<file path="config.mk">
export PLATFORM = asap7
export DESIGN_NAME = ascon_cmd_decoder
export DESIGN_NICKNAME = d
export VERILOG_FILES = /design/src/rtl/ascon_cmd_decoder_pkg.sv /design/src/rtl/ascon_cmd_decoder_word_buf.sv /design/src/rtl/ascon_cmd_decoder.sv
export SDC_FILE = /design/constraint.sdc
export NUM_CORES = 1
export LEC_CHECK = 0
export BUFFER_PORTS_ARGS = -buffer_cell BUFx2_ASAP7_75t_R
export CORE_ASPECT_RATIO = 1.25
export CORE_MARGIN = 1.5
export CORE_UTILIZATION = 60
export CORNER = BC
export DETAILED_ROUTE_END_ITERATION = 12
export PLACE_DENSITY = 0.85
export SYNTH_ARGS = -nofsm -noshare
export SYNTH_HDL_FRONTEND = slang
export SYNTH_SLANG_ARGS = --single-unit
</file>
<file path="constraint.sdc">
# times in ps, capacitances in fF
create_clock -name clk -period 880 [get_ports clk]
set_input_delay 220 -clock clk [delete_from_list [all_inputs] [get_ports clk]]
set_output_delay 220 -clock clk [all_outputs]
set_load 5 [all_outputs]
</file>
<file path="src/rtl/ascon_cmd_decoder_pkg.sv">
`default_nettype none
// ============================================================================
// Module   : ascon_cmd_decoder_pkg
// Brief    : Opcodes, data-type codes, widths and state encoding shared by the
//            instruction/data stream decoder in front of ascon_core.
// Revision : 1.0 - initial release
// ============================================================================
package ascon_cmd_decoder_pkg;

    localparam int unsigned CCW_BITS  = 32;
    localparam int unsigned CCSW_BITS = 32;

    localparam logic [3:0] OP_ENC      = 4'h0;
    localparam logic [3:0] OP_DEC      = 4'h1;
    localparam logic [3:0] OP_HASH     = 4'h2;
    localparam logic [3:0] OP_LD_KEY   = 4'h3;
    localparam logic [3:0] OP_LD_NONCE = 4'h4;
    localparam logic [3:0] OP_LD_AD    = 4'h5;
    localparam logic [3:0] OP_LD_MSG   = 4'h6;
    localparam logic [3:0] OP_LD_TAG   = 4'h7;

    localparam logic [3:0] D_NULL  = 4'h0;
    localparam logic [3:0] D_NONCE = 4'h1;
    localparam logic [3:0] D_AD    = 4'h2;
    localparam logic [3:0] D_MSG   = 4'h4;
    localparam logic [3:0] D_TAG   = 4'h5;

    typedef enum logic [0:0] {
        IDLE = 1'b0,
        DATA = 1'b1
    } state_e;

    function automatic logic [3:0] op_to_type(input logic [3:0] op);
        logic [3:0] t;
        t = D_NULL;
        case (op)
            OP_LD_NONCE: t = D_NONCE;
            OP_LD_AD:    t = D_AD;
            OP_LD_MSG:   t = D_MSG;
            OP_LD_TAG:   t = D_TAG;
            default:     t = D_NULL;
        endcase
        return t;
    endfunction

endpackage
`default_nettype wire

</file>
<file path="src/rtl/ascon_cmd_decoder_word_buf.sv">
`default_nettype none
// ============================================================================
// Module   : ascon_word_buf
// Brief    : One-deep valid/ready holding register carrying a data word plus
//            its last/null side tags; fill and drain may coincide.
// Revision : 1.0 - initial release
// ============================================================================
module ascon_word_buf #(
    parameter int W = 32
) (
    input  logic         clk,
    input  logic         rst,
    input  logic         fill_i,
    input  logic [W-1:0] data_i,
    input  logic         last_i,
    input  logic         null_i,
    input  logic         drain_i,
    output logic         full_o,
    output logic [W-1:0] data_o,
    output logic         last_o,
    output logic         null_o
);

    logic         full_q;
    logic [W-1:0] data_q;
    logic         last_q;
    logic         null_q;

    // A fill wins over a drain, so refill-while-draining keeps the buffer full.
    always_ff @(posedge clk or posedge rst) begin
        if (rst) begin
            full_q <= 1'b0;
            data_q <= '0;
            last_q <= 1'b0;
            null_q <= 1'b0;
        end else if (fill_i) begin
            full_q <= 1'b1;
            data_q <= data_i;
            last_q <= last_i;
            null_q <= null_i;
        end else if (drain_i) begin
            full_q <= 1'b0;
        end
    end

    assign full_o = full_q;
    assign data_o = data_q;
    assign last_o = last_q;
    assign null_o = null_q;

endmodule
`default_nettype wire

</file>
<file path="src/rtl/ascon_cmd_decoder.sv">
`default_nettype none
// ============================================================================
// Module   : ascon_cmd_decoder
// Brief    : Decodes the INS/DAT word stream into ascon_core key/bdi traffic,
//            mode inputs and output-side ready signals.
// Revision : 1.0 - initial release
// ============================================================================
module ascon_cmd_decoder
    import ascon_cmd_decoder_pkg::*;
#(
    parameter int CCW  = CCW_BITS,
    parameter int CCSW = CCSW_BITS
) (
    input  logic            clk,
    input  logic            rst,
    input  logic [31:0]     cmd_data,
    input  logic            cmd_valid,
    output logic            cmd_ready,
    output logic [CCSW-1:0] key,
    output logic            key_valid,
    input  logic            key_ready,
    output logic [CCW-1:0]  bdi,
    output logic            bdi_valid,
    input  logic            bdi_ready,
    output logic [3:0]      bdi_type,
    output logic            bdi_eot,
    output logic            bdi_eoi,
    output logic            decrypt_in,
    output logic            hash_in,
    input  logic            bdo_valid,
    input  logic [3:0]      bdo_type,
    output logic            bdo_ready,
    output logic            msg_auth_ready,
    output logic            cmd_err,
    output logic            busy
);

    state_e      state_q, state_d;
    logic [3:0]  op_q, op_d;
    logic        eoi_q, eoi_d;
    logic [22:0] cnt_q, cnt_d;
    logic        null_q, null_d;
    logic        decrypt_q, decrypt_d;
    logic        hash_q, hash_d;
    logic        err_q, err_d;

    logic        ready_int;
    logic        buf_fill;
    logic        buf_full;
    logic [31:0] buf_data;
    logic        buf_last;
    logic        buf_null;
    logic        accept;
    logic        key_sel;
    logic        op_active;

    logic [3:0]  ins_op;
    logic [23:0] ins_len;
    logic [22:0] ins_cnt;
    logic [2:0]  unused_flags;

    assign ins_op       = cmd_data[31:28];
    assign ins_len      = cmd_data[23:0];
    assign unused_flags = cmd_data[27:25];
    // Round-up division by four without a wider intermediate.
    assign ins_cnt      = {1'b0, ins_len[23:2]} + {22'd0, |ins_len[1:0]};

    always_ff @(posedge clk or posedge rst) begin
        if (rst) begin
            state_q   <= IDLE;
            op_q      <= 4'h0;
            eoi_q     <= 1'b0;
            cnt_q     <= '0;
            null_q    <= 1'b0;
            decrypt_q <= 1'b0;
            hash_q    <= 1'b0;
            err_q     <= 1'b0;
        end else begin
            state_q   <= state_d;
            op_q      <= op_d;
            eoi_q     <= eoi_d;
            cnt_q     <= cnt_d;
            null_q    <= null_d;
            decrypt_q <= decrypt_d;
            hash_q    <= hash_d;
            err_q     <= err_d;
        end
    end

    always_comb begin
        state_d   = state_q;
        op_d      = op_q;
        eoi_d     = eoi_q;
        cnt_d     = cnt_q;
        null_d    = null_q;
        decrypt_d = decrypt_q;
        hash_d    = hash_q;
        err_d     = err_q;
        ready_int = 1'b0;
        buf_fill  = 1'b0;
        case (state_q)
            IDLE: begin
                // Waiting for an empty buffer keeps op_q valid for the word still queued.
                ready_int = ~buf_full;
                if (cmd_valid && ready_int) begin
                    case (ins_op)
                        OP_ENC: begin
                            decrypt_d = 1'b0;
                            hash_d    = 1'b0;
                        end
                        OP_DEC: begin
                            decrypt_d = 1'b1;
                            hash_d    = 1'b0;
                        end
                        OP_HASH: begin
                            decrypt_d = 1'b0;
                            hash_d    = 1'b1;
                        end
                        OP_LD_KEY, OP_LD_NONCE, OP_LD_AD, OP_LD_MSG, OP_LD_TAG: begin
                            op_d    = ins_op;
                            eoi_d   = cmd_data[24];
                            null_d  = (ins_len == 24'd0);
                            cnt_d   = (ins_len == 24'd0) ? 23'd1 : ins_cnt;
                            state_d = DATA;
                        end
                        default: err_d = 1'b1;
                    endcase
                end
            end
            DATA: begin
                ready_int = ~buf_full | accept;
                if (cmd_valid && ready_int) begin
                    buf_fill = 1'b1;
                    cnt_d    = cnt_q - 23'd1;
                    if (cnt_q == 23'd1) begin
                        state_d = IDLE;
                    end
                end
            end
            default: state_d = IDLE;
        endcase
    end

    ascon_word_buf #(
        .W (32)
    ) u_word_buf (
        .clk     (clk),
        .rst     (rst),
        .fill_i  (buf_fill),
        .data_i  (cmd_data),
        .last_i  (cnt_q == 23'd1),
        .null_i  (null_q),
        .drain_i (accept),
        .full_o  (buf_full),
        .data_o  (buf_data),
        .last_o  (buf_last),
        .null_o  (buf_null)
    );

    assign key_sel   = buf_full & (op_q == OP_LD_KEY);
    assign key_valid = key_sel;
    assign key       = key_sel ? buf_data : '0;
    assign bdi_valid = buf_full & (op_q != OP_LD_KEY);
    assign bdi       = bdi_valid ? buf_data : '0;
    assign bdi_type  = (bdi_valid & ~buf_null) ? op_to_type(op_q) : D_NULL;
    assign bdi_eot   = bdi_valid & buf_last & ~buf_null;
    assign bdi_eoi   = bdi_eot & eoi_q;

    assign accept    = (key_valid & key_ready) | (bdi_valid & bdi_ready);
    // The ready output reads 0 for the whole time reset is asserted.
    assign cmd_ready = ready_int & ~rst;

    assign op_active      = (state_q == DATA) | buf_full;
    assign bdo_ready      = (op_active & (op_q == OP_LD_MSG)) | (bdo_valid & (bdo_type == D_TAG));
    assign msg_auth_ready = op_active & (op_q == OP_LD_TAG);

    assign decrypt_in = decrypt_q;
    assign hash_in    = hash_q;
    assign cmd_err    = err_q;
    assign busy       = (state_q != IDLE) | buf_full;

endmodule
`default_nettype wire

</file>
======== After elaboration in Yosys (flattened, before gate mapping) ========
Index checks and enable logic that the tools add are counted.
operators by class
  bitwise gates (word level) .............. 21
  add/sub/neg operators ................... 2
  mux-type cells .......................... 21
  reductions and logical operators ........ 17
  equality and inequality tests ........... 18
operators with widths
  operator                 count
  $mux W23                 4
  $mux W32                 2
  $pmux W23 S2             1
  $eq A4 B3 Y1 const B     9
  $logic_not A24 Y1        1
  $add A22 B1 Y23          1
  $eq A23 B1 Y1 const B    1
  $sub A23 B1 Y23 const B  1
  $reduce_and A3 Y1        5
  $and A1 B1 Y1            12
  $eq A4 B2 Y1 const B     3
  $pmux W3 S4              1
  $mux W1                  8
  $pmux W1 S2              4
  $reduce_or A8 Y1         1
  $reduce_bool A2 Y1       3
  $reduce_or A2 Y1         3
  $not A1 Y1               5
  $reduce_or A5 Y1         1
  $eq A4 B1 Y1 const B     1
  $logic_not A4 Y1         1
  $mux W4                  1
  $ne A2 B1 Y1 const B     2
  $ne A4 B2 Y1 const B     1
  3 further kinds          7
storage, ports and cells
  output and inout port bits .............. 79
  bits in registers ....................... 68
  bits of input ports ..................... 42
  word-level logic and storage cells ...... 91

======== Longest topological paths before layout ========
Gate-level depths: netlist of the first run.
  word-level depth ........................ 9
  depth in mapped cells ................... 8
  depth with buffers taken out ............ 5

======== Cells and area by module ========
A second synthesis of the first run with hierarchy kept.
second synthesis, totals
  cells, all modules ...................... 534
  area total of the unflattened synthesis .. 68.716 sq um
by module, submodules not included
  module             cells each  times used  area each (sq um)  sequential area each (sq um)
  ascon_cmd_decoder  385         1           46.219             12.510
  ascon_word_buf     149         1           22.497             13.268

======== Worst setup path after synthesis of the first run ========
No wires, ideal clock.
  path type ............................... input port to output port
  start point ............................. in rst
  end point ............................... out cmd_ready
  buffers on the path ..................... 0
  slack ................................... 221.9 ps
  data required time ...................... 660.0 ps
  cell stages on the path ................. 2
  arrival time ............................ 438.1 ps
  path through ............................ INVx1 > OA211x2
on the way
  longest elaborated chain between the ends .. 2
RTL lines
  what                RTL line                  text
  start: declaration  ascon_cmd_decoder.sv:15   input logic rst,
  $not A1 Y1          ascon_cmd_decoder.sv:171  assign cmd_ready = ready_int & ~rst;
  $and A1 B1 Y1       ascon_cmd_decoder.sv:171
  end: declaration    ascon_cmd_decoder.sv:18   output logic cmd_ready,
No other way between the ends.

======== Worst setup path after layout of the first run ========
Ends and elaborated chain as after synthesis.

==> summary by stage, run 1 <==
Status
The flow ran to the end, and the final reports show no timing, DRC or antenna violations.

Worst setup path
The kind of start point of the critical path is a primary input. In this run the worst path has a maximum fanout of just under 70. At the worst endpoint, the arrival time is 412 ps. The capturing element type of the critical path is an output port. The worst setup path category is in2out. The source of the worst register-to-register timing path is state_q$_DFF_PP0_. Counting cells, the worst reg-to-reg path comes to 6.

In this run the register-to-register setup slack is just under 500 ps. The required time reported for the critical path endpoint is 660 ps. The capture instance of the worst register-to-register path is u_word_buf.data_o[15]$_DFFE_PP0P_.

Placed design
The final HPWL from detailed placement is between 1000 and 1500 um. The number of input and output port buffers inserted is roughly 120. The congestion estimate from routability-driven global placement came to 0.537.

The setup slack after placement is 257 ps.

Clock network
The H-tree was split into 3 levels. In this run the deepest clock path goes through 2 buffers. After clock tree synthesis, the clock-pin slew on the worst setup and hold paths is around 17 ps. The clock drives 68 sinks. At the later pin of the worst-skew pair, clock insertion delay measures approximately 47 ps. The TritonCTS clock tree is built. The buffer type at the clock tree root is BUFx4_ASAP7_75t_R. The count of cells resized by post-cts repair is 0.

Once the clock tree was built, the setup fixing pass inserted 0 buffers. The number of buffers created by CTS is 9. The total of hold buffers inserted after clock tree synthesis is 0.

Run
The count of max-cap constraint violations is 0.

Worst hold path
The worst hold path terminates at cnt_q[3]$_DFFE_PP0P_. The number of cells on the worst hold path is 1. The beginning of the worst hold path is cnt_q[3]$_DFFE_PP0P_. The class of the most critical hold timing path is reg2reg.

Finish
The synthesis-to-layout area growth is 18.8%. The fraction of final layout cells sized beyond drive strength 1 is 0.348. The library cells used most frequently in the layout, excluding fill and tap cells, are 119 x BUFx2_ASAP7_75t_R, 75 x NOR2x1_ASAP7_75t_R, 68 x DFFASRHQNx1_ASAP7_75t_R, 68 x TIEHIx1_ASAP7_75t_R, 49 x NAND2x1_ASAP7_75t_R.

The filler cell count in the final layout is ~600. The final cell utilization of the core is 0.731. In the final design database the tool counted 736 nets. Leaving out fill and tap cells, the most frequent cell in the layout is BUFx2_ASAP7_75t_R.

The number of antenna diodes is 0.

Floorplan
The core footprint is about 110 um^2. The die height is 15.1 um. In this run the core area contains 44 standard-cell rows. The count of pins on the block boundary is roughly 120. The horizontal extent of the die is ~13 um. For this configuration, the core starts out at a cell density of 0.615.

The floorplan step defined a die boundary enclosing between 150 and 200 um^2.

Logic synthesis
Among all flip-flop cells after synthesis, the most frequent one is DFFASRHQNx1_ASAP7_75t_R. Counting flops and latches in the post-synthesis netlist gives just under 70. The cell count after synthesis is around 530. The sequential fraction of the synthesis area is 0.365. The cell area after technology mapping is ~71 um^2. The Yosys warning count is 1. After synthesis, the netlist uses 39 different library cells. A synthesized cell averages roughly 0.13 um^2. The share of async-settable or async-resettable flops after synthesis is 1.00.

GRT
For this run, the total global-route usage over all layers was measured as 0.103. The total global routing overflow is 0. The first global-routing pass estimated 2620 um of wire. The pin count of the biggest net entering global routing is 70. The via count of the first global-routing pass came to approximately 5200.

Timing
Timing would allow up to ~1600 MHz. After routing, the total negative slack on setup checks comes to 0 ps. Across the routed clock network, the largest skew measured is approximately 3.2 ps. The share of the clock period used by the worst path after layout is 0.718.

The final critical path time including I/O delays and setup is 632 ps. Headroom to the max-slew limit came out at 0.273. The count of final hold-check violations came to 0. The count of endpoints failing setup in the final report is 0.

Setup repair after global routing left no endpoint under its margin. The total count of max-transition violations in the final report came to 0. The transition time at the pin with the least slew margin is ~230 ps. Setup slack closes at 248 ps.

Detailed routing
In the routed design, unresolved DRC markers number 0. The total via count after detailed routing is approximately 5700. Wire segments on M3 add up to 840 um in the final route.

For this run, the detailed router's first-pass iteration total came to 4. Dividing the detail-routed wire length by the instance count gives roughly 2.1 um. The detail-routed via count per cell is about 7.3. The total routed wire length on the M2 layer is ~550 um. In this run, the number of DRC markers left after iteration 0 of detailed routing was 200. The remaining antenna violation count after routing is 0. The M4 wire length is 176 um. The final layout contains routed wiring with a total length of 1650 um.

Pwr
For this design the static power due to leakage is between 40 and 50 nW. For this design the ratio of total power to cell area is 4330 mW/mm^2. The maximum resistive drop on vdd is 1.49 mV.
state kept, by name, indices dropped and copies added (netlist names):
register	count
decrypt_in	1
hash_in	1
null_q	1
op_q	4
cnt_q	23
cmd_err	1
u_word_buf.null_o	1
u_word_buf.last_o	1
state_q	1
u_word_buf.full_o	1
u_word_buf.data_o	32
eoi_q	1
per-stage QoR:
stage / hold WS [ps] / cell area [um^2] / cells / power [mW]
finish: 41.7 / 84.0 / 786 / 0.364
global route: 43.2 / 84.0 / 786 / 0.374
CTS: 41.3 / 84.0 / 786 / 0.363
detailed placement: 40.8 / 82.0 / 771 / 0.269
global placement: 40.7 / 82.0 / 771 / 0.267
floorplan: 39.1 / 73.6 / 596 / 0.246
how the worst max path moves through the flow:
stage / slack [ps] / cells past startpoint / to / start
after CTS: 257 / 4 / cmd_ready / rst
after detailed placement: 257 / 4 / cmd_ready / rst
after global routing: 237 / 4 / cmd_ready / rst
after floorplan: 222 / 2 / cmd_ready / rst
final: 248 / 4 / cmd_ready / rst
after global placement: 261 / 4 / cmd_ready / rst
synth_stat cells, types with 5 or more instances:
master                   number  area (um^2)
NOR2x1_ASAP7_75t_R           75         6.56
DFFASRHQNx1_ASAP7_75t_R      68         25.8
NAND2x1_ASAP7_75t_R          49         4.29
OA21x2_ASAP7_75t_R           45         4.59
INVx1_ASAP7_75t_R            41         1.79
AND3x1_ASAP7_75t_R           29         2.54
AND2x2_ASAP7_75t_R           27         2.36
AND4x1_ASAP7_75t_R           26         2.65
BUFx2_ASAP7_75t_R            17         1.24
AO21x1_ASAP7_75t_R           16         1.40
AO32x1_ASAP7_75t_R           13         1.52
BUFx3_ASAP7_75t_R            13         1.14
AND5x1_ASAP7_75t_R           10         1.17
AOI21x1_ASAP7_75t_R           9         1.05
OAI22x1_ASAP7_75t_R           9         1.31
XNOR2x2_ASAP7_75t_R           9         1.44
OA211x2_ASAP7_75t_R           8        0.933
OR4x1_ASAP7_75t_R             8        0.816
OAI21x1_ASAP7_75t_R           6        0.700
OR2x2_ASAP7_75t_R             6        0.525
AO221x1_ASAP7_75t_R           5        0.729
BUFx6f_ASAP7_75t_R            5        0.729
OR3x1_ASAP7_75t_R             5        0.437
where the power goes:
part / leakage [nW] / switching [mW] / internal [mW]
Clock: 1.64 / 0.0421 / 0.0535
Sequential: 8.03 / 0.0258 / 0.121
Combinational: 36.1 / 0.0666 / 0.0543
Total: 45.7 / 0.134 / 0.229
cells by family (layout without fill, tap and decap cells):
| logic type | Yosys count | in the layout | synth area share |
|---|---|---|---|
| flops | 68 | 68 | 0.365 |
| xor+xnor | 13 | 13 | 0.0299 |
| buf+inv | 76 | 178 | 0.0693 |
| simple gates | 245 | 245 | 0.327 |
| compound gates | 125 | 125 | 0.208 |
| other cells | 2 | 69 | 0.00124 |
worst max-delay path: stages:
cell	delay, ps
BUFx2_ASAP7_75t_R	11
INVx2_ASAP7_75t_R	63
OA211x2_ASAP7_75t_R	70
BUFx2_ASAP7_75t_R	21
metal layers:
layer,vias to the layer above,GRT usage,share of wire
M5,0,0.0425,0.054
M4,88,0.0193,0.11
M6,0,0,0
M2,3070,0.229,0.33
M7,-,0,0
M3,459,0.212,0.51
M1,2115,-,-
cell type report:
| cell class | count | area, um^2 | share of cell area |
|---|---|---|---|
| clock inverter | 2 | 0.160 | 0.00191 |
| tap | 88 | 2.57 | 0.0306 |
| inverter | 41 | 1.81 | 0.0215 |
| clock buffer | 13 | 1.79 | 0.0214 |
| multi-input combinational | 383 | 39.9 | 0.475 |
| timing repair buffer | 122 | 8.94 | 0.106 |
| tie | 69 | 3.02 | 0.0359 |
| sequential | 68 | 25.8 | 0.307 |
Note: power is estimated with default switching activity, not from simulation.
==> inputs of run 2 (changes only) <==
CORE_UTILIZATION = 51   (was 60)
PLACE_DENSITY = 0.76   (was 0.85)
clock period = 580 ps   (was 880 ps; I/O delays follow)
==> run 2 against run 1 <==
Net effect:
- clock skew decreased by 0.086 ps
- total power is 48% higher
- count of clock-buffer cells in the layout shrank 2
- clock power grew 40%
- sequential share of layout area about the same
- wire length up 4.1%
- critical endpoint is now key[5]
- final area is 0.16% higher
- utilization fell by 11 points
- die area rose by 14%
- combinational power up 51%
- sequential power up 51%
==> summary by stage, run 2 (synthesis gave the netlist of run 1 again) <==
Timing
Setup repair after global routing left no endpoint under its margin. The maximum clock frequency is 2370 MHz. The final setup skew is a little over 3 ps. The total count of max-transition violations in the final report was 0.

Dividing the final minimum period by the clock period gives 0.729. The count of final hold-check violations came to 0. The final critical path time including I/O delays and setup is between 400 and 500 ps. Headroom to the max-slew limit came out at 0.336. Setup total negative slack on the finished layout was measured at 0 ps.

At the pin with the least slew margin, the transition time is 213 ps. The count of endpoints failing setup in the final report is 0.

Worst setup path
STA puts the critical path data required time at approximately 440 ps. For this run, the slowest stage of the critical path takes around 59 ps. The kind of start point of the critical path is a flop.

Of all nets on the critical path, the largest fanout is 33. The endpoint arrival time on the critical path is between 200 and 300 ps. Walking the worst path, the cells encountered are INVx1 -> OR4x1 -> OR2x2 -> NOR2x1 -> BUFx2.

The slowest stage of the critical path belongs to the cell OR2x2_ASAP7_75t_R. The worst setup path category is reg2out. The capturing element type of the critical path is an output port.

Floorplan
For this configuration, the core starts out at a cell density of 0.521. The die height is roughly 16 um. The site row count is 48. The die covers 219 um^2. The die is between 10 and 15 um wide. The core footprint is between 100 and 150 um^2. The count of pins on the block boundary is 121.

Clock network
TritonCTS built the clock tree. The clock-pin transition on the worst setup and hold timing paths is ~18 ps. The number of H-tree branching levels is 3. The clock passes through at most 2 buffers.

For the worst-skew pair, the clock arrives at the later sink with an insertion delay of between 40 and 50 ps. Clock tree synthesis selected as its root buffer the cell BUFx4_ASAP7_75t_R. In this run, CTS created clock tree buffers numbering 9. Post-CTS timing repair inserted 0 buffers for setup. The clock sink total is 68.

After clock tree synthesis, the flow added hold-fix buffers numbering 0. After clock tree synthesis, the repair step resized 0 gates.

Detailed routing
After detailed routing, the average wire length per cell comes to approximately 2.2 um. The first-iteration detailed-routing DRC count is between 150 and 200. After detailed routing, the number of remaining DRC violations is 0. The detail-routed via count per cell is approximately 7.3. Before antenna repair, the detailed router went through 3 iterations. The detail route stage leaves a number of antenna-violating nets equal to 0. The total via count after detailed routing is roughly 5800. After detailed routing, the total wire length is between 1500 and 2000 um.

Finish
After the last flow step, the layout net total stands at 737. The multi-input gate area in the final layout is ~40 um^2. The filler cells instantiated in the layout total between 700 and 800. Leaving out fill and tap cells, the most frequent cells in the layout are 119 x BUFx2_ASAP7_75t_R, 75 x NOR2x1_ASAP7_75t_R, 68 x DFFASRHQNx1_ASAP7_75t_R, 68 x TIEHIx1_ASAP7_75t_R, 49 x NAND2x1_ASAP7_75t_R. From synthesis to final layout, the design area changed by 19.0%. The fraction of final layout cells sized beyond drive strength 1 is 0.349. The flip-flop and latch area is 25.8 um^2. The number of antenna diodes is 0. The commonest non-fill, non-tap cell in the layout is BUFx2_ASAP7_75t_R.

The register with the most flip-flops in the layout has 32 of them.

GRT
The first global-routing pass estimated around 2700 um of wire. The total global routing overflow is 0. For this run, the total global-route usage over all layers was measured as 0.0940.

Entering global routing, the biggest net connects 69 pins. The via count of the first global-routing pass is between 5000 and 6000.

Pwr
The maximum resistive drop on vdd is 2.73 mV. Total power for the finished layout comes to 0.540 mW. Power spread over the standard cell area amounts to between 6000 and 7000 mW/mm^2. In this run the static leakage power is between 40 and 50 nW.

Run
The count of max-cap constraint violations is 0.

Placed design
The last weighted congestion value of the routability-driven placer is 0.565. Summed over all nets, the half-perimeter wirelength after detailed placement is about 1300 um. The number of input and output port buffers inserted is around 120.

Worst hold path
The class of the most critical hold timing path is reg2reg.

Status
The run finished with clean final reports.
## run 2: layout make-up
cell class,instances,area share
clock buffer,11,0.0165
timing repair buffer,123,0.107
inverter,41,0.0215
multi-input combinational,383,0.475
clock inverter,4,0.00451
sequential,68,0.307
tie,69,0.0359
tap,96,0.0333
## run 2: metal layers
| layer | up-vias | global-route usage | wire length, um |
|---|---|---|---|
| M3 | 440 | 0.192 | 857 |
| M6 | 0 | 0 | 0 |
| M4 | 88 | 0.0182 | 169 |
| M5 | 0 | 0.0394 | 108 |
| M7 | - | 0 | 0 |
| M1 | 2117 | - | - |
| M2 | 3140 | 0.208 | 585 |
## run 2: path summary, 6_finish.rpt
kind	end	cells past startpoint	slack, ps	startpoint
max	key[5]	5	157	op_q[3]$_DFFE_PP0P_
min	cnt_q[3]$_DFFE_PP0P_	1	42	cnt_q[3]$_DFFE_PP0P_
max reg2reg	u_word_buf.data_o[4]$_DFFE_PP0P_	6	183	state_q$_DFF_PP0_
min reg2reg	cnt_q[3]$_DFFE_PP0P_	1	42	cnt_q[3]$_DFFE_PP0P_
max in group asynchronous	cnt_q[11]$_DFFE_PP0P_	3	401	rst
min in group asynchronous	cmd_err$_DFFE_PP0P_	3	134	rst
## run 2: critical path, delay by kind of cell, from the launching register on
kind | cells | cell delay (ps)
DFF | 1 | 52
and+or+nand+nor | 3 | 118
buffers and inverters | 2 | 35
## run 2: power breakdown
part           switching [mW]  leakage (nW)  internal, mW
Clock                  0.0688          1.44        0.0650
Combinational           0.101          36.1        0.0822
Sequential             0.0389          8.03         0.184
## run 2: per-stage QoR
| step | std cells | setup WS (ps) | hold WS, ps | cell area, um^2 | util |
|---|---|---|---|---|---|
| 6_report | 795 | 157 | 41.8 | 84.1 | 0.619 |
| 5_1_grt | 795 | 150 | 43.3 | 84.1 | 0.619 |
| 4_1_cts | 795 | 159 | 41.4 | 84.1 | 0.619 |
| 3_5_place_dp | 780 | 172 | 41.0 | 82.3 | 0.606 |
| 3_3_place_gp | 780 | 174 | 40.8 | 82.3 | 0.606 |
| 2_1_floorplan | 596 | 71.9 | 39.1 | 73.6 | - |
==> inputs of run 3 (changes only) <==
ABC_AREA = 1   (was default)
CORE_UTILIZATION = 57   (was 51)
PLACE_DENSITY = 0.8   (was 0.76)
clock period = 425 ps   (was 580 ps; I/O delays follow)
==> run 3 against run 2 <==
Net effect:
- wire length fell by 3.7%
- non-clock buffer count increased by 3
- total power grew 45%
- register-to-register slack got worse by 85 ps
- synthesized cell count up 14%
- via count shrank 0.71%
- global-route usage is 0.13 points higher
- die area fell by 3.6%
- sequential share of layout area shrank 2.0 points
- final area increased by 7.0%
- combinational power is 57% higher
- count of clock-buffer cells in the layout is the same
- critical path type unchanged
==> summary by stage, run 3 <==
Finish
The commonest non-fill, non-tap cell in the layout is BUFx2_ASAP7_75t_R. The fraction of final layout cells sized beyond drive strength 1 is 0.314. The number of antenna diodes in the final layout is 0. In the final design database the tool counted 820 nets. The filler cell count in the final layout is roughly 700. The synthesis-to-layout area growth is 19.3%. The flip-flop count of the largest register, all copies and words added is 32. The top cell types in the final layout, fill and taps aside, are 119 x BUFx2_ASAP7_75t_R, 105 x NOR2x1_ASAP7_75t_R, 86 x NAND2x1_ASAP7_75t_R.

Floorplan
The floorplan step defined a core boundary enclosing 130 um^2. After floorplanning, the core was divided into 47 placement rows. The starting density of the core is 0.579.

The floorplan step set the die width to between 10 and 15 um. The die is 15.9 um tall. The count of pins on the block boundary is about 120.

The die area is between 200 and 250 um^2.

Pwr
The clock share of power is 0.230. For this design the total switching power over the nets is between 0.3 and 0.4 mW. The internal power contribution is 0.474 mW. The leakage power is 48.3 nW.

The worst-case IR drop observed on VDD is roughly 3.3 mV. Of the total power, combinational logic draws 0.368. Of the total power, the share spent switching nets is 0.395.

In this run the power density over the cells is 8700 mW/mm^2. The part of the total power dissipated in sequential elements is 0.402.

Detailed routing
After detailed routing, the average wire length per cell comes to between 1.5 and 2 um. The total via count after detailed routing is 5744. In the routed design, unresolved DRC markers number 0.

The first-iteration detailed-routing DRC count is about 120. The overall routed net length is approximately 1700 um. Once detail routing completed, the nets flagged for antenna violations numbered 0. In the routed layout, each cell is associated on average with a via count of roughly 6.5. For this run, the detailed router's first-pass iteration total came to 4.

Clock network
In this run the clock root is driven by a BUFx4_ASAP7_75t_R. The number of H-tree branching levels is 3. Post-CTS timing repair inserted 0 buffers for setup. The total of hold buffers inserted after clock tree synthesis is 0. The clock-pin transition on the worst setup and hold timing paths is ~18 ps.

The clock sink total is about 70. The buffer depth of the longest clock path is 2. At the later pin of the worst-skew pair, clock insertion delay measures between 40 and 50 ps. The TritonCTS clock tree is built. Clock tree synthesis inserted a total of 9 buffers.

The count of cells resized by post-cts repair is 0.

GRT
The via count of the first global-routing pass was approximately 5300. Entering global routing, the biggest net connects 69 pins. The first-pass GRT wire length is 2650 um.

The total overflow left after global routing is 0. The aggregate global-route resource usage is 0.0953.

Timing
The final setup skew is between 4 and 5 ps. The transition time at the pin with the least slew margin is around 180 ps. The final critical path time including I/O delays and setup is roughly 370 ps. Setup repair after global routing left no endpoint under its margin. In the finished design, the share of the clock period the worst path needs comes to 0.869.

The tightest slew margin relative to the limit is 0.433. The minimum setup slack in the final design is between 50 and 60 ps. For the final routed database, the setup TNS stands at 0 ps. The maximum clock frequency is between 2000 and 3000 MHz. The total count of max-transition violations in the final report is 0. The count of final hold-check violations is 0. Setup violations remaining at the end of the flow were counted as 0.

Logic synthesis
The Yosys warning count is 1. For this run, the register share of the synthesized area comes to 0.342. The library cell with the largest summed area after synthesis is DFFASRHQNx1_ASAP7_75t_R. Counting flops and latches in the post-synthesis netlist gives slightly below 70. Counting instances in the post-synthesis netlist gives the leading cell types as 105 x NOR2x1_ASAP7_75t_R, 87 x NAND2x1_ASAP7_75t_R, 68 x DFFASRHQNx1_ASAP7_75t_R. Of the post-synthesis cell area, the dominant cell type holds 0.342. Of the total synthesized cell area, the portion taken by XOR and XNOR cells is 0.0276. The top flip-flop cell by instance count after synthesis is DFFASRHQNx1_ASAP7_75t_R.

Averaged over all synthesized cells, the footprint is 0.125 um^2. The synthesized netlist contains 33 unique library cells. The library cell with the highest instance count after synthesis is NOR2x1_ASAP7_75t_R. The complex-gate fraction of the synthesized area is 0.192. The post-synthesis simple-gate area fraction is 0.369. The main combinational cell family by area after synthesis is simple AND/OR/NAND/NOR gates.

In the synthesized netlist the async set-or-reset flop fraction comes to 1.00. In this run the cell area of the synthesized design comes to 75.4 um^2. The adder and majority cell fraction of the synthesized area is 0. The cell count after synthesis is around 600. Sorting the synthesized cells by area gives the leading types as DFFASRHQNx1_ASAP7_75t_R 34%, NOR2x1_ASAP7_75t_R 12%, NAND2x1_ASAP7_75t_R 10%, OA21x2_ASAP7_75t_R 5.5%, AOI21x1_ASAP7_75t_R 5.4%.

Worst setup path
The endpoint arrival time on the critical path is 263 ps. The required time reported for the critical path endpoint is 319 ps. The source of the worst register-to-register timing path is op_q[1]$_DFFE_PP0P_. The cell count of the worst reg-to-reg path is 8. STA classifies the critical path endpoint as an output port. The kind of start point of the critical path is a flop.

The critical path starts at op_q[1]$_DFFE_PP0P_. Along the worst path, the maximum fanout reaches 23. The worst setup path category is reg2out.

Placed design
Routability-driven placement finished with a final weighted congestion of 0.570. Input and output buffers added on the ports amount to ~120. OpenSTA, run right after detailed placement, puts the worst setup slack at around 100 ps. The wire-length estimate of the detail-placed layout is between 1000 and 1500 um.

Worst hold path
Along the worst hold path, the cell count comes to 1. The class of the most critical hold timing path is reg2reg. The startpoint identified for the worst hold timing path is null_q$_DFFE_PP0P_.

Status
The run finished with clean final reports.

Run
Across the run, the number of max-cap violations was 0.
-- run 3: cell count changes in the layout (fill, tap and decap cells not counted), moves of 12 or more --
cell / delta
NOR2x1_ASAP7_75t_R: +30
AO32x1_ASAP7_75t_R: -12
AOI21x1_ASAP7_75t_R: +26
NAND2x1_ASAP7_75t_R: +37
AO21x1_ASAP7_75t_R: +12
AND4x1_ASAP7_75t_R: -20
INVx1_ASAP7_75t_R: +17
OAI21x1_ASAP7_75t_R: +20
-- run 3: worst paths after layout --
kind / to / slack, ps
worst max-delay path: cmd_ready / 56
worst min-delay path: u_word_buf.null_o$_DFFE_PP0P_ / 37
worst max register to register: u_word_buf.data_o[16]$_DFFE_PP0P_ / 98
worst min register to register: u_word_buf.null_o$_DFFE_PP0P_ / 37
max in group asynchronous: u_word_buf.data_o[12]$_DFFE_PP0P_ / 280
min in group asynchronous: op_q[1]$_DFFE_PP0P_ / 95
-- run 3: layout make-up --
type                       count  area (um^2)  area share
sequential                    68         25.8       0.286
clock inverter                 5        0.394     0.00437
multi-input combinational    441         44.4       0.494
tie                           69         3.02      0.0335
timing repair buffer         126         9.40       0.104
tap                           94         2.74      0.0305
inverter                      63         2.84      0.0316
clock buffer                  11         1.39      0.0154
-- run 3: critical path: stages (launching register included) --
cell,delay [ps]
DFFASRHQNx1_ASAP7_75t_R,59
NOR2x1_ASAP7_75t_R,23
NAND3x2_ASAP7_75t_R,49
NOR2x1_ASAP7_75t_R,27
NOR2x1_ASAP7_75t_R,15
OA211x2_ASAP7_75t_R,22
BUFx2_ASAP7_75t_R,19
-- run 3: per-layer routing --
layer	vias up	routed length, um	track usage
M1	2217	-	-
M2	3109	613	0.220
M3	345	801	0.191
M4	73	157	0.0209
M5	0	84	0.0323
M6	0	0	0
M7	-	0	0
-- run 3: cells by family after synthesis --
group | after synthesis
and+or+nand+nor | 293
buffers and inverters | 91
AOI/OAI and AO/OA | 135
xor gates and xnor gates | 13
DFF | 68
other | 2
-- run 3: power groups by stage --
stage	registers, mW	clock network (mW)	logic, mW
floorplan	0.304	0	0.256
global placement	0.320	0	0.283
detailed placement	0.320	0	0.288
CTS	0.315	0.182	0.289
global route	0.319	0.189	0.302
finish	0.315	0.180	0.288
-- run 3: stage by stage --
stage          instances   util  hold WS (ps)  power (mW)  instance area, um^2
6_report             877  0.691          36.9       0.783                 90.0
4_1_cts              877  0.691          36.8       0.785                 90.0
3_3_place_gp         861  0.678          39.2       0.603                 88.2
5_1_grt              877  0.691          36.8       0.810                 90.0
3_5_place_dp         861  0.678          39.9       0.608                 88.2
2_1_floorplan        669      -          37.9       0.559                 78.4
